File: src/rtl/m6809_pkg.sv
// m6809_pkg: shared types and constants for the 6809 SOC control logic
package m6809_pkg;

   typedef enum logic [1:0] {
      ST_RESET_HOLD = 2'd0,
      ST_RUN        = 2'd1,
      ST_HALT_WAIT  = 2'd2,
      ST_HALTED     = 2'd3
   } state_t;

   // {BA,BS} pattern the core drives once it has halted and released the bus
   localparam logic [1:0] BUS_STATE_HALT_GRANT = 2'b11;

   localparam int POR_CYCLES_DEF = 5;

endpackage

File: src/rtl/m6809_reset_halt_ctrl.sv
// m6809_reset_halt_ctrl: drives the 6809 RESET/HALT inputs with reset stretch,
// BA/BS-confirmed halt handshake and a watchdog on unacknowledged halts
module m6809_reset_halt_ctrl
   import m6809_pkg::*;
#(
   parameter int POR_CYCLES   = POR_CYCLES_DEF,
   parameter int HALT_TIMEOUT = 255,
   parameter int CNT_W        = 8
) (
   input  logic       i_clk,
   input  logic       i_reset_b,
   input  logic       i_sw_reset_req,
   input  logic       i_halt_req,
   input  logic       i_cpu_ba,
   input  logic       i_cpu_bs,
   output logic       o_cpu_reset_b,
   output logic       o_cpu_halt_b,
   output logic       o_halt_ack,
   output logic       o_halt_timeout,
   output logic [1:0] o_state
);

   localparam logic [CNT_W-1:0] POR_LAST = CNT_W'(POR_CYCLES - 1);
   localparam logic [CNT_W-1:0] WDG_LAST = CNT_W'(HALT_TIMEOUT - 1);

   state_t           r_state;
   logic [CNT_W-1:0] r_cnt;
   logic             r_cpu_reset_b;
   logic             r_cpu_halt_b;
   logic             r_halt_ack;
   logic             r_halt_timeout;
   logic             w_granted;

   assign w_granted      = {i_cpu_ba, i_cpu_bs} == BUS_STATE_HALT_GRANT;
   assign o_cpu_reset_b  = r_cpu_reset_b;
   assign o_cpu_halt_b   = r_cpu_halt_b;
   assign o_halt_ack     = r_halt_ack;
   assign o_halt_timeout = r_halt_timeout;
   assign o_state        = r_state;

   always_ff @(posedge i_clk) begin
      if (!i_reset_b) begin
         r_state        <= ST_RESET_HOLD;
         r_cnt          <= '0;
         r_cpu_reset_b  <= 1'b0;
         r_cpu_halt_b   <= 1'b1;
         r_halt_ack     <= 1'b0;
         r_halt_timeout <= 1'b0;
      end else if (i_sw_reset_req) begin
         r_state       <= ST_RESET_HOLD;
         r_cnt         <= '0;
         r_cpu_reset_b <= 1'b0;
         r_cpu_halt_b  <= 1'b1;
         r_halt_ack    <= 1'b0;
      end else begin
         case (r_state)
            ST_RESET_HOLD: begin
               r_cnt <= r_cnt + 1'b1;
               if (r_cnt == POR_LAST) begin
                  r_state       <= ST_RUN;
                  r_cpu_reset_b <= 1'b1;
               end
            end
            ST_RUN: begin
               if (i_halt_req) begin
                  r_state      <= ST_HALT_WAIT;
                  r_cpu_halt_b <= 1'b0;
                  r_cnt        <= '0;
               end
            end
            ST_HALT_WAIT: begin
               // acknowledge wins over abandon, abandon wins over the watchdog
               if (w_granted) begin
                  r_state    <= ST_HALTED;
                  r_halt_ack <= 1'b1;
               end else if (!i_halt_req) begin
                  r_state      <= ST_RUN;
                  r_cpu_halt_b <= 1'b1;
               end else if (r_cnt == WDG_LAST) begin
                  r_state        <= ST_RESET_HOLD;
                  r_cnt          <= '0;
                  r_halt_timeout <= 1'b1;
                  r_cpu_reset_b  <= 1'b0;
                  r_cpu_halt_b   <= 1'b1;
               end else begin
                  r_cnt <= r_cnt + 1'b1;
               end
            end
            ST_HALTED: begin
               if (!i_halt_req) begin
                  r_state      <= ST_RUN;
                  r_cpu_halt_b <= 1'b1;
                  r_halt_ack   <= 1'b0;
               end else if (!w_granted) begin
                  r_state    <= ST_HALT_WAIT;
                  r_halt_ack <= 1'b0;
                  r_cnt      <= '0;
               end
            end
            default: r_state <= ST_RESET_HOLD;
         endcase
      end
   end

endmodule
File: config.mk
export PLATFORM = ihp-sg13g2
export DESIGN_NAME = m6809_reset_halt_ctrl
export DESIGN_NICKNAME = d
export VERILOG_FILES = /design/src/rtl/m6809_pkg.sv /design/src/rtl/m6809_reset_halt_ctrl.sv
export SDC_FILE = /design/constraint.sdc
export NUM_CORES = 1
export LEC_CHECK = 0
export BUFFER_PORTS_ARGS = -buffer_cell sg13g2_buf_2
export CAP_MARGIN = 5
export CORE_AREA = 35 35 98 101
export CTS_CLUSTER_DIAMETER = 120
export DETAILED_ROUTE_END_ITERATION = 8
export DIE_AREA = 0 0 133 136
export PLACE_DENSITY = 0.71
export SYNTH_ARGS = -nofsm -noshare
export SYNTH_HDL_FRONTEND = slang
export SYNTH_SLANG_ARGS = --single-unit
File: constraint.sdc
create_clock -name i_clk -period 1.2 [get_ports i_clk]
set_clock_uncertainty 0.1 [all_clocks]
set_input_delay 0.24 -clock i_clk [delete_from_list [all_inputs] [get_ports i_clk]]
set_output_delay 0.24 -clock i_clk [all_outputs]
set_load 0.02 [all_outputs]
---- Word level (Yosys, flattened, before mapping) ----
Cells that the tools add are included.
word-level totals
  register bits ........................... 14
  input bits .............................. 6
  output and inout port bits .............. 6
  word-level logic and storage cells ...... 69
operators by class
  add/subtract/negate cells ............... 1
  eq/ne operators ......................... 18
  multiplexer cells ....................... 30
  bitwise logic cells ..................... 3
  reduce and logical (&&, ||, !) cells .... 11
operator list
  cell                                                  number
  two-way mux 8 bit                                     6
  one-hot mux 8 bit (4 select lines)                    1
  AND reduction 5 bit                                   4
  != test 2 bit (second input constant)                 9
  two-way mux 2 bit                                     7
  two-way mux 1 bit                                     12
  adder 8 x 1 -> 8 bit (second input constant)          1
  equality test 8 x 3 -> 1 bit (second input constant)  1
  equality test 8 bit (second input constant)           1
  one-hot mux 2 bit (4 select lines)                    1
  equality test 2 bit (second input constant)           3
  != test 3 bit (second input constant)                 2
  != test 4 bit (second input constant)                 1
  one-hot mux 1 bit (2 select lines)                    2
  AND reduction 4 bit                                   1
  nonzero test 2 bit                                    2
  inverter 1 bit                                        3
  one-hot mux 1 bit (3 select lines)                    1
  AND reduction 3 bit                                   1
  nonzero test 3 bit                                    1
  equality test 2 x 1 -> 1 bit (second input constant)  1
  logical NOT 2 bit                                     1
  OR reduction 2 bit                                    1

---- Logic depth before layout (Yosys ltp) ----
Gate-level depths: netlist of the first run.
  depth after elaboration ................. 5
  gate-level depth with buffers ........... 6
  depth with buffers taken out ............ 4

---- Worst setup path after synthesis of the first run ----
Ideal clock, no wire load.
  path kind ............................... register to register
  start ................................... register r_state[0] (netlist: o_state[0])
  end ..................................... register r_cnt[4]
  setup time .............................. 0.139 ns
  data arrival time ....................... 0.907 ns
  data required time ...................... 0.961 ns
  path slack .............................. 0.055 ns
  cell stages (with the launch flop) ...... 7
  buffers on the path ..................... 2
  period minus slack after synthesis ...... 1.145 ns
  path through ............................ dfrbpq_1 > buf_4 > nand2b_1 > a22oi_1 > buf_4 > o21ai_1 > a221oi_1
between the ends
  longest elaborated chain between the ends .. 3
  elaborated cells on any way between the ends .. 11
  classes of those cells .................. eq/ne (8); mux (1); reduce/logical (2)
RTL lines
  element                                                                     RTL line                     RTL
  from (decl)                                                                 m6809_reset_halt_ctrl.sv:26  state_t r_state;
  from (signal assigned)                                                      m6809_reset_halt_ctrl.sv:43  r_state <= ST_RESET_HOLD;
  from (signal assigned)                                                      m6809_reset_halt_ctrl.sv:50  r_state <= ST_RESET_HOLD;
  from (signal assigned)                                                      m6809_reset_halt_ctrl.sv:60  r_state <= ST_RUN;
  equality test 2 bit / equality test 2 x 1 -> 1 bit (equally long branches)  m6809_reset_halt_ctrl.sv:56  case (r_state)
  != test 2 bit (no line)                                                     -
  AND reduction 5 bit (no line)                                               -
  to (signal assigned)                                                        m6809_reset_halt_ctrl.sv:58  r_cnt <= r_cnt + 1'b1;
  to (signal assigned)                                                        m6809_reset_halt_ctrl.sv:86  r_cnt <= r_cnt + 1'b1;
  to (decl)                                                                   m6809_reset_halt_ctrl.sv:27  logic [CNT_W-1:0] r_cnt;
Parallel ways exist; a longest one is shown, timed or not.
A chain may end at the register's enable or synchronous reset.

---- Worst setup path in the final report of the first run ----
  start ................................... register r_cnt[6]
  end ..................................... register r_halt_timeout (netlist: o_halt_timeout)
between the ends
  longest elaborated chain between the ends .. 2
RTL lines
  element                        RTL line                     RTL
  equality test 8 bit            m6809_reset_halt_ctrl.sv:79  end else if (r_cnt == WDG_LAST) begin
  AND reduction 5 bit (no line)  -
  to (signal assigned)           m6809_reset_halt_ctrl.sv:48  r_halt_timeout <= 1'b0;
  to (signal assigned)           m6809_reset_halt_ctrl.sv:82  r_halt_timeout <= 1'b1;
  to (decl)                      m6809_reset_halt_ctrl.sv:31  logic r_halt_timeout;
No other way between the ends.

==> results.py, run 1 <==
metrics = {
    "run_status": {
        "outcome": "finished, final reports clean",
    },
    "grt": {
        "antenna_found_initial": 0,
        "overflow": 0,
        "grtUsageTotal_pct": 2.142,
        "grt_pass1_vias": 753,
        "grt_pass1_wl_um": 4442,
        "grt_max_degree": 9,
    },
    "synthesis": {
        "netlist_area_um2": 1549,
        "yosysMostFrequentCell": "dfrbpq_1",
        "ys_warn_count": 1,
        "synth_area_leaders": "dfrbpq_1, a221oi_1, o21ai_1",
        "ys_types": 26,
        "synth_comb_area_leader": "simple AND/OR/NAND/NOR gates",
        "syn_avg_cell_area_um2": 15.65,
        "synth-seq-cells": 14,
        "syn-instance-count": 99,
        "ys_top_cells_by_count": "dfrbpq_1, o21ai_1, a221oi_1",
        "synth_compound_area_share_pct": 20.61,
        "yosysTopAreaCellShare_pct": 44.26,
        "synth.largest_area_cell": "dfrbpq_1",
        "ys.flop_type": "dfrbpq_1",
        "synth-xor-area-share_pct": 1.874,
        "synth_simple_gate_area_share_pct": 25.18,
        "synth_seq_area_share_pct": 44.26,
        "synth_mux_area_share_pct": 0,
    },
    "sta": {
        "hold_viol_final": 0,
        "drv_fanout": 0,
        "fin_setup_tns_ns": 0,
        "setup_viol": 0,
        "finalCriticalPeriod_ns": 1.106,
        "tightestPinTransition_ns": 0.2112,
        "finalHoldWorstSlack_ns": 0.1095,
        "slew_headroom_pct": 91.58,
        "worst_slack_ns": 0.09384,
        "rsz0062_at_grt": "no",
        "fin_crit_sh_pct": 92.18,
        "fmax_ghz": 0.9040,
        "drv_slew": 0,
    },
    "critical_path": {
        "crit_arrival_ns": 1.07,
        "crit_path_end_kind": "flop",
        "path_max_fanout": 4,
        "required_ns": 1.17,
        "slowest_delay_ns": 0.20,
        "start_kind": "flop",
        "cp_slowest_cell": "dfrbpq_1",
        "worstSetupPathType": "reg2reg",
        "path_cells": "and4_1 -> nand4_1 -> buf_1 -> or3_1 -> a21oi_2",
    },
    "clock_network": {
        "cts_hold_buf": 0,
        "root_buffer": "buf_2",
        "clock_sinks": 14,
        "htreeDepth": 1,
        "clk_pin_slew_ns": 0.08,
        "cts-buffers-inserted": 3,
        "clock_latency_ns": 0.18,
        "clk_path_buf_depth": 2,
        "cts_tree": "done",
    },
    "drt": {
        "drt-initial-drc-count": 54,
        "drcViolationCount": 0,
        "firstDrtPassIters": 4,
        "ant_nets": 0,
        "wirelength_um": 2745,
        "num_vias": 767,
        "wl_per_cell_um": 19.89,
        "routed_via_density": 5.558,
    },
    "pwr": {
        "p_switching_uw": 128.1,
        "combPwrFrac_pct": 5.8,
        "peakVddDrop_mv": 5.390,
        "p_total_uw": 820.7,
        "p_leak_nw": 127.3,
        "clock_power_share_pct": 17.9,
        "intPower_uw": 692.5,
        "sw_frac_of_total_pct": 15.60,
        "power_frac_seq_pct": 76.4,
        "p_per_area_nw_per_um2": 445.2,
    },
    "placement": {
        "dpl_cell_area_um2": 1798,
        "gp_congestion": 0.4832,
        "hpwl_um": 2244,
        "port_buffers": 11,
        "dp_slack_ns": 0.04965,
    },
    "layout": {
        "drive_gt1_share_pct": 16.67,
        "nets": 146,
        "final_area_um2": 1843,
        "syn2layout_area_growth_pct": 18.97,
        "antenna_cells": 0,
    },
    "floorplanning": {
        "start_util_pct": 40.74,
        "num_io_pins": 12,
        "die_w_um": 133,
        "dieArea_um2": 18090,
        "rows": 16,
        "die_y_um": 136,
        "nWellTaps": 0,
        "design.core.area_um2": 3803,
    },
    "run": {
        "maxCapViolations": 0,
    },
    "worst_hold_path": {
        "hold_class": "in2reg",
    },
}
## cell families (layout without fill, tap and decap cells)
kind of cell,Yosys count,after routing
buf+inv,13,39
flops,14,14
compound gates,29,29
xor+xnor,2,2
simple gates,40,40
other cells,1,14
## area by class of cell
class | instances | area, um^2
Clock buffer | 3 | 27.22
Fill cell | 241 | 1960
Timing Repair Buffer | 28 | 235.9
Tie cell | 14 | 101.6
Inverter | 8 | 43.55
Multi-Input combinational cell | 71 | 743.9
Sequential cell | 14 | 691.3
## final timing paths
path / startpoint / endpoint / slack, ns / cells after the start
worst max-delay path: r_cnt[6] / o_halt_timeout / 0.09 / 5
worst min-delay path: i_reset_b / o_halt_timeout / 0.11 / 3
worst max register to register: r_cnt[6] / o_halt_timeout / 0.09 / 5
worst min register to register: o_halt_timeout / o_halt_timeout / 0.21 / 2
## layer usage
metal / vias up / wire length [um] / part of all wire [%] / track usage [%]
Metal1: 436 / - / - / -
Metal5: - / 0 / 0 / 0
Metal4: 0 / 68 / 2.5 / 0
Metal3: 8 / 1130 / 41 / 3.322
Metal2: 323 / 1545 / 56 / 5.502
## worst max-delay path: cells and delay by family (launching register included)
family / cells / cell delay, ns
simple gates: 3 / 0.51
flops: 1 / 0.20
buf+inv: 1 / 0.12
compound gates: 1 / 0.07
## flip-flops by register name (all words and copies together) (netlist names)
register and cells:
r_cnt 8, o_halt_timeout 1, o_state 2, o_cpu_reset_b 1, o_halt_ack 1, o_cpu_halt_b 1
## power groups by stage
stage | clock network, mW | registers (mW) | logic [mW]
finish | 0.147 | 0.627 | 0.0472
detailed placement | 0 | 0.640 | 0.0460
global route | 0.168 | 0.625 | 0.0523
CTS | 0.152 | 0.624 | 0.0461
floorplan | 0 | 0.639 | 0.0341
global placement | 0 | 0.640 | 0.0450
## layout by cell type, fill, tap and decap left out
cell type | synthesis | final
and4_1 | 1 | 1
o21ai_1 | 10 | 10
nand3_1 | 4 | 4
a21oi_1 | 7 | 6
a21o_1 | 1 | 1
tiehi | 1 | 14
xnor2_1 | 1 | 1
nand2_1 | 5 | 5
a221oi_1 | 9 | 9
nor3_1 | 2 | 2
buf_4 | 3 | 1
buf_2 | 0 | 17
buf_1 | 1 | 13
nor4_1 | 2 | 2
dfrbpq_2 | 0 | 3
or2_1 | 2 | 2
or3_1 | 6 | 6
and2_1 | 4 | 4
inv_1 | 8 | 8
dfrbpq_1 | 14 | 11
or3_2 | 1 | 1
nor2_1 | 3 | 3
xor2_1 | 1 | 1
nand4_1 | 3 | 3
nand2b_1 | 3 | 3
a22oi_1 | 2 | 2
a21oi_2 | 0 | 1
nor2b_1 | 4 | 4
## per-stage QoR
stage	instances	utilization [%]
after floorplan	112	-
after global placement	134	47.28
after detailed placement	134	47.28
after CTS	137	48.00
after global routing	138	48.47
final	138	48.47
## timing repair
action / in CTS / in global routing
resized for setup: 0 / 4
setup endpoints to repair: 0 / 10
setup buffers: 0 / 1
Note: power is estimated with default switching activity, not from simulation.
==> run 2: changes to the inputs <==
--- a/config.mk
+++ b/config.mk
@@ -5,13 +5,13 @@
 export SDC_FILE = /design/constraint.sdc
 export NUM_CORES = 1
 export LEC_CHECK = 0
-export BUFFER_PORTS_ARGS = -buffer_cell sg13g2_buf_2
 export CAP_MARGIN = 5
 export CORE_AREA = 35 35 98 101
 export CTS_CLUSTER_DIAMETER = 120
 export DETAILED_ROUTE_END_ITERATION = 8
 export DIE_AREA = 0 0 133 136
-export PLACE_DENSITY = 0.71
+export DONT_BUFFER_PORTS = 1
+export PLACE_DENSITY = 0.67
 export SYNTH_ARGS = -nofsm -noshare
 export SYNTH_HDL_FRONTEND = slang
 export SYNTH_SLANG_ARGS = --single-unit
==> results.py, run 2 (synthesis gave the netlist of run 1 again) <==
metrics = {
    "floorplanning": {
        "die_y_um": 136,
        "nWellTaps": 0,
        "rows": 16,
        "num_io_pins": 12,
        "design.core.area_um2": 3803,
        "dieArea_um2": 18090,
        "start_util_pct": 40.74,
        "die_w_um": 133,
    },
    "sta": {
        "slew_headroom_pct": 88.94,
        "drv_slew": 0,
        "fin_setup_tns_ns": 0,
        "hold_viol_final": 0,
        "drv_fanout": 0,
        "fin_crit_sh_pct": 91.08,
        "rsz0062_at_grt": "no",
        "fmax_ghz": 0.9149,
        "tightestPinTransition_ns": 0.2772,
        "setup_viol": 0,
        "worst_slack_ns": 0.1070,
        "finalCriticalPeriod_ns": 1.093,
    },
    "pwr": {
        "p_per_area_nw_per_um2": 467.8,
        "peakVddDrop_mv": 2.656,
        "p_leak_nw": 132.2,
    },
    "layout": {
        "layout.cells.non_filler": 125,
        "nets": 133,
        "utilization_pct": 45.56,
        "final_cell_mix": "tiehi, dfrbpq_1, o21ai_1, buf_1, a221oi_1",
        "drive_gt1_share_pct": 11.20,
        "largest_register": "r_cnt",
        "antenna_cells": 0,
        "largest_reg_flops": 8,
        "final_common_cell": "tiehi",
        "final_area_um2": 1733,
        "syn2layout_area_growth_pct": 11.83,
    },
    "placement": {
        "gp_congestion": 0.4779,
        "dpl_cell_area_um2": 1667,
        "dp_slack_ns": 0.008469,
        "dp_cells": 120,
        "port_buffers": 0,
        "hpwl_um": 2400,
    },
    "grt": {
        "grt_pass1_wl_um": 4636,
        "grt_pass1_vias": 755,
        "grtUsageTotal_pct": 2.308,
        "grt_max_degree": 12,
        "grtUsagemetal3_pct": 3.557,
        "grt_busiest_layer": "Metal2",
        "antenna_found_initial": 0,
        "overflow": 0,
        "gr-usage-metal4_pct": 0,
        "grt.metal2_usage_pct": 5.958,
    },
    "drt": {
        "firstDrtPassIters": 4,
        "wirelength_um": 2927,
        "num_vias": 780,
        "ant_nets": 0,
        "wl_per_cell_um": 23.42,
        "drt-initial-drc-count": 73,
        "routed_via_density": 6.240,
        "drcViolationCount": 0,
    },
    "worst_hold_path": {
        "hold_start": "i_reset_b",
        "hold_depth": 2,
        "hold_class": "in2reg",
        "worstHoldEndpoint": "o_halt_timeout",
    },
    "critical_path": {
        "crit_arrival_ns": 1.03,
        "crit_path_end_kind": "flop",
        "worst-r2r-setup-slack_ns": 0.11,
        "path_cells": "nor2b_2 -> a22oi_1 -> buf_2 -> or3_1 -> a221oi_1",
        "slowest_delay_ns": 0.22,
        "reg2reg_from": "r_cnt[0]",
        "path_max_fanout": 7,
        "start_kind": "flop",
        "required_ns": 1.14,
        "cp_slowest_cell": "dfrbpq_2",
        "reg2regPathDepth": 5,
        "worstSetupPathType": "reg2reg",
        "r2r_end": "r_cnt[6]",
    },
    "clock_network": {
        "cts-buffers-inserted": 3,
        "clk_pin_slew_ns": 0.08,
        "clock_sinks": 14,
        "cts_tree": "done",
        "htreeDepth": 1,
        "root_buffer": "buf_2",
        "cts_hold_buf": 0,
        "clk_path_buf_depth": 2,
        "clock_latency_ns": 0.17,
    },
    "run": {
        "maxCapViolations": 0,
    },
    "run_status": {
        "outcome": "finished, final reports clean",
    },
}
-- run 2: metal layers --
metal	share of wire, %	routed length (um)
Metal5	0	0
Metal4	2.5	72
Metal3	44	1285
Metal2	54	1569
-- run 2: power breakdown --
| part | switching (mW) | internal, mW |
|---|---|---|
| sequential | 0.00221 | 0.624 |
| clock | 0.0927 | 0.0505 |
| combinational | 0.0263 | 0.0147 |
-- run 2: worst max path at each step --
stage | startpoint | to | slack (ns) | depth (start not counted)
2_1_floorplan | o_state[0] | r_cnt[4] | 0.05 | 6
3_3_place_gp | r_cnt[0] | r_cnt[6] | 0.05 | 5
3_5_place_dp | r_cnt[0] | r_cnt[6] | 0.008 | 5
4_1_cts | r_cnt[0] | r_cnt[6] | 0.008 | 5
5_1_grt | o_state[1] | r_cnt[2] | 0.0007 | 3
6_report | r_cnt[0] | r_cnt[6] | 0.11 | 5
-- run 2: metrics by stage --
stage / hold WS, ns / power, mW
floorplan: 0.2065 / 0.6735
global placement: 0.2266 / 0.6743
detailed placement: 0.2344 / 0.6754
CTS: 0.03367 / 0.8120
global route: 0.02565 / 0.8318
finish: 0.04505 / 0.8106
-- run 2: final cells by class --
cell class / instances / area (um^2)
Clock buffer: 3 / 27.22
Fill cell: 242 / 2070
Inverter: 8 / 43.55
Multi-Input combinational cell: 71 / 745.7
Sequential cell: 14 / 691.3
Tie cell: 14 / 101.6
Timing Repair Buffer: 15 / 123.4
-- run 2: what timing repair did --
| action | 4_1_cts | 5_1_grt |
|---|---|---|
| setup endpoints to repair | 3 | 9 |
| gates resized for setup | 3 | 4 |
| endpoints found under the hold margin | 0 | 0 |
| setup buffers | 0 | 3 |
| pin swaps | 0 | 3 |
| gates cloned | 0 | 0 |
-- run 2: critical path: cells and delay by family, from the launching register on --
kind	cells	cell delay, ns
AO/OA/AOI/OAI	2	0.25
buffers and inverters	1	0.14
flip-flops	1	0.22
AND/OR/NAND/NOR	2	0.25
==> run 3: changes to the inputs <==
--- a/config.mk
+++ b/config.mk
@@ -6,12 +6,12 @@
 export NUM_CORES = 1
 export LEC_CHECK = 0
 export CAP_MARGIN = 5
-export CORE_AREA = 35 35 98 101
+export CORE_MARGIN = 35
+export CORE_UTILIZATION = 40
 export CTS_CLUSTER_DIAMETER = 120
 export DETAILED_ROUTE_END_ITERATION = 8
-export DIE_AREA = 0 0 133 136
 export DONT_BUFFER_PORTS = 1
-export PLACE_DENSITY = 0.67
+export PLACE_DENSITY = 0.68
 export SYNTH_ARGS = -nofsm -noshare
 export SYNTH_HDL_FRONTEND = slang
 export SYNTH_SLANG_ARGS = --single-unit
==> results.py, run 3 (synthesis gave the netlist of run 1 again) <==
metrics = {
    "grt": {
        "antenna_found_initial": 0,
        "grt_pass1_vias": 792,
        "grt_max_degree": 12,
        "grt_pass1_wl_um": 4874,
        "grtUsageTotal_pct": 2.389,
        "overflow": 0,
    },
    "pwr": {
        "p_leak_nw": 111.7,
        "p_per_area_nw_per_um2": 456.9,
        "peakVddDrop_mv": 2.109,
    },
    "placement": {
        "dp_slack_ns": 0.03380,
        "port_buffers": 0,
        "hpwl_um": 2363,
        "gp_congestion": 0.4841,
    },
    "floorplanning": {
        "die_y_um": 132.2,
        "rows": 15,
        "dieArea_um2": 17490,
        "nWellTaps": 0,
        "die_w_um": 132.2,
        "design.core.area_um2": 3511,
        "num_io_pins": 12,
        "start_util_pct": 44.13,
    },
    "sta": {
        "worst_slack_ns": 0.01453,
        "fin_crit_sh_pct": 98.79,
        "hold_viol_final": 0,
        "drv_fanout": 0,
        "fin_setup_tns_ns": 0,
        "fmax_ghz": 0.8435,
        "finalHoldWorstSlack_ns": 0.03545,
        "tightestPinTransition_ns": 0.2026,
        "slew_headroom_pct": 91.92,
        "drv_slew": 0,
        "finalCriticalPeriod_ns": 1.185,
        "setup_viol": 0,
    },
    "clock_network": {
        "cts_hold_buf": 0,
        "cts-buffers-inserted": 3,
        "clk_pin_slew_ns": 0.08,
        "root_buffer": "buf_2",
        "cts_tree": "done",
        "clock_sinks": 14,
        "clk_path_buf_depth": 2,
        "htreeDepth": 1,
        "clock_latency_ns": 0.18,
    },
    "critical_path": {
        "r2r_end": "r_cnt[0]",
        "path_max_fanout": 6,
        "slowest_delay_ns": 0.24,
        "critical_path_buf_inv_count": 2,
        "path_cells": "and2_2 -> nand4_1 -> buf_2 -> a221oi_1 -> buf_2 -> nor4_2",
        "start_kind": "flop",
        "reg2reg_from": "r_cnt[1]",
        "path_delay_family": "simple AND/OR/NAND/NOR gates",
        "cp_slowest_cell": "dfrbpq_1",
        "crit_path_end_kind": "flop",
        "crit_arrival_ns": 1.15,
        "worst-r2r-setup-slack_ns": 0.01,
        "required_ns": 1.17,
        "worstSetupPathType": "reg2reg",
        "reg2regPathDepth": 6,
        "crit_top_cell": "buf_2",
    },
    "layout": {
        "antenna_cells": 0,
        "final_cell_mix": "tiehi, buf_1, dfrbpq_1",
        "largest_reg_flops": 8,
        "largest_register": "r_cnt",
        "drive_gt1_share_pct": 13.95,
        "final_common_cell": "tiehi",
        "fillCellCount": 216,
        "syn2layout_area_growth_pct": 15.22,
        "seq_area_um2": 691.3,
        "multiInputGateArea_um2": 767.5,
        "nets": 137,
    },
    "drt": {
        "drt-initial-drc-count": 80,
        "wirelength_um": 3034,
        "wl_per_cell_um": 23.52,
        "ant_nets": 0,
        "num_vias": 792,
        "routed_via_density": 6.140,
        "drcViolationCount": 0,
        "firstDrtPassIters": 4,
    },
    "run_status": {
        "outcome": "finished, final reports clean",
    },
    "worst_hold_path": {
        "hold_class": "in2reg",
        "hold_depth": 2,
        "hold_start": "i_reset_b",
        "worstHoldEndpoint": "o_halt_timeout",
    },
    "run": {
        "maxCapViolations": 0,
    },
}
run 3: changes by cell type in the layout (fill, tap and decap cells not counted), sizes merged:
cell and change:
buf +4
run 3: how the worst max path moves through the flow:
stage	startpoint	end	cells after the start
after CTS	r_cnt[0]	r_cnt[5]	5
after global placement	o_state[0]	r_cnt[7]	4
after detailed placement	o_state[0]	r_cnt[7]	4
final	r_cnt[1]	r_cnt[0]	6
after global routing	r_cnt[1]	r_cnt[0]	6
after floorplan	o_state[0]	r_cnt[4]	6
run 3: power breakdown:
part | internal [mW] | switching (mW) | total (mW)
clock | 0.0506 | 0.0956 | 0.146
combinational | 0.0154 | 0.0274 | 0.0428
sequential | 0.624 | 0.00282 | 0.627
run 3: final cells by class:
cell class,count,share of cell area (%)
Clock buffer,3,1.524
Inverter,8,2.439
Multi-Input combinational cell,71,42.99
Sequential cell,14,38.72
Tie cell,14,5.691
Timing Repair Buffer,19,8.638
run 3: stage by stage:
stage | std cells | instance area [um^2] | utilization [%] | total power, mW
6_report | 129 | 1785 | 50.85 | 0.8157
5_1_grt | 129 | 1785 | 50.85 | 0.8405
4_1_cts | 122 | 1695 | 48.27 | 0.8162
3_5_place_dp | 119 | 1662 | 47.34 | 0.6757
3_3_place_gp | 119 | 1662 | 47.34 | 0.6743
2_1_floorplan | 112 | 1644 | - | 0.6735
run 3: routing by layer:
metal / track usage [%] / vias up / wire length [um]
Metal5: 0 / - / 0
Metal4: 0 / 0 / 145
Metal3: 3.765 / 28 / 1277
Metal2: 6.022 / 343 / 1611
Metal1: - / 421 / -
run 3: timing repair:
| action | CTS | global route |
|---|---|---|
| setup endpoints to repair | 1 | 8 |
| resized for setup | 1 | 10 |
| pin swaps | 0 | 2 |
| setup buffers | 0 | 7 |
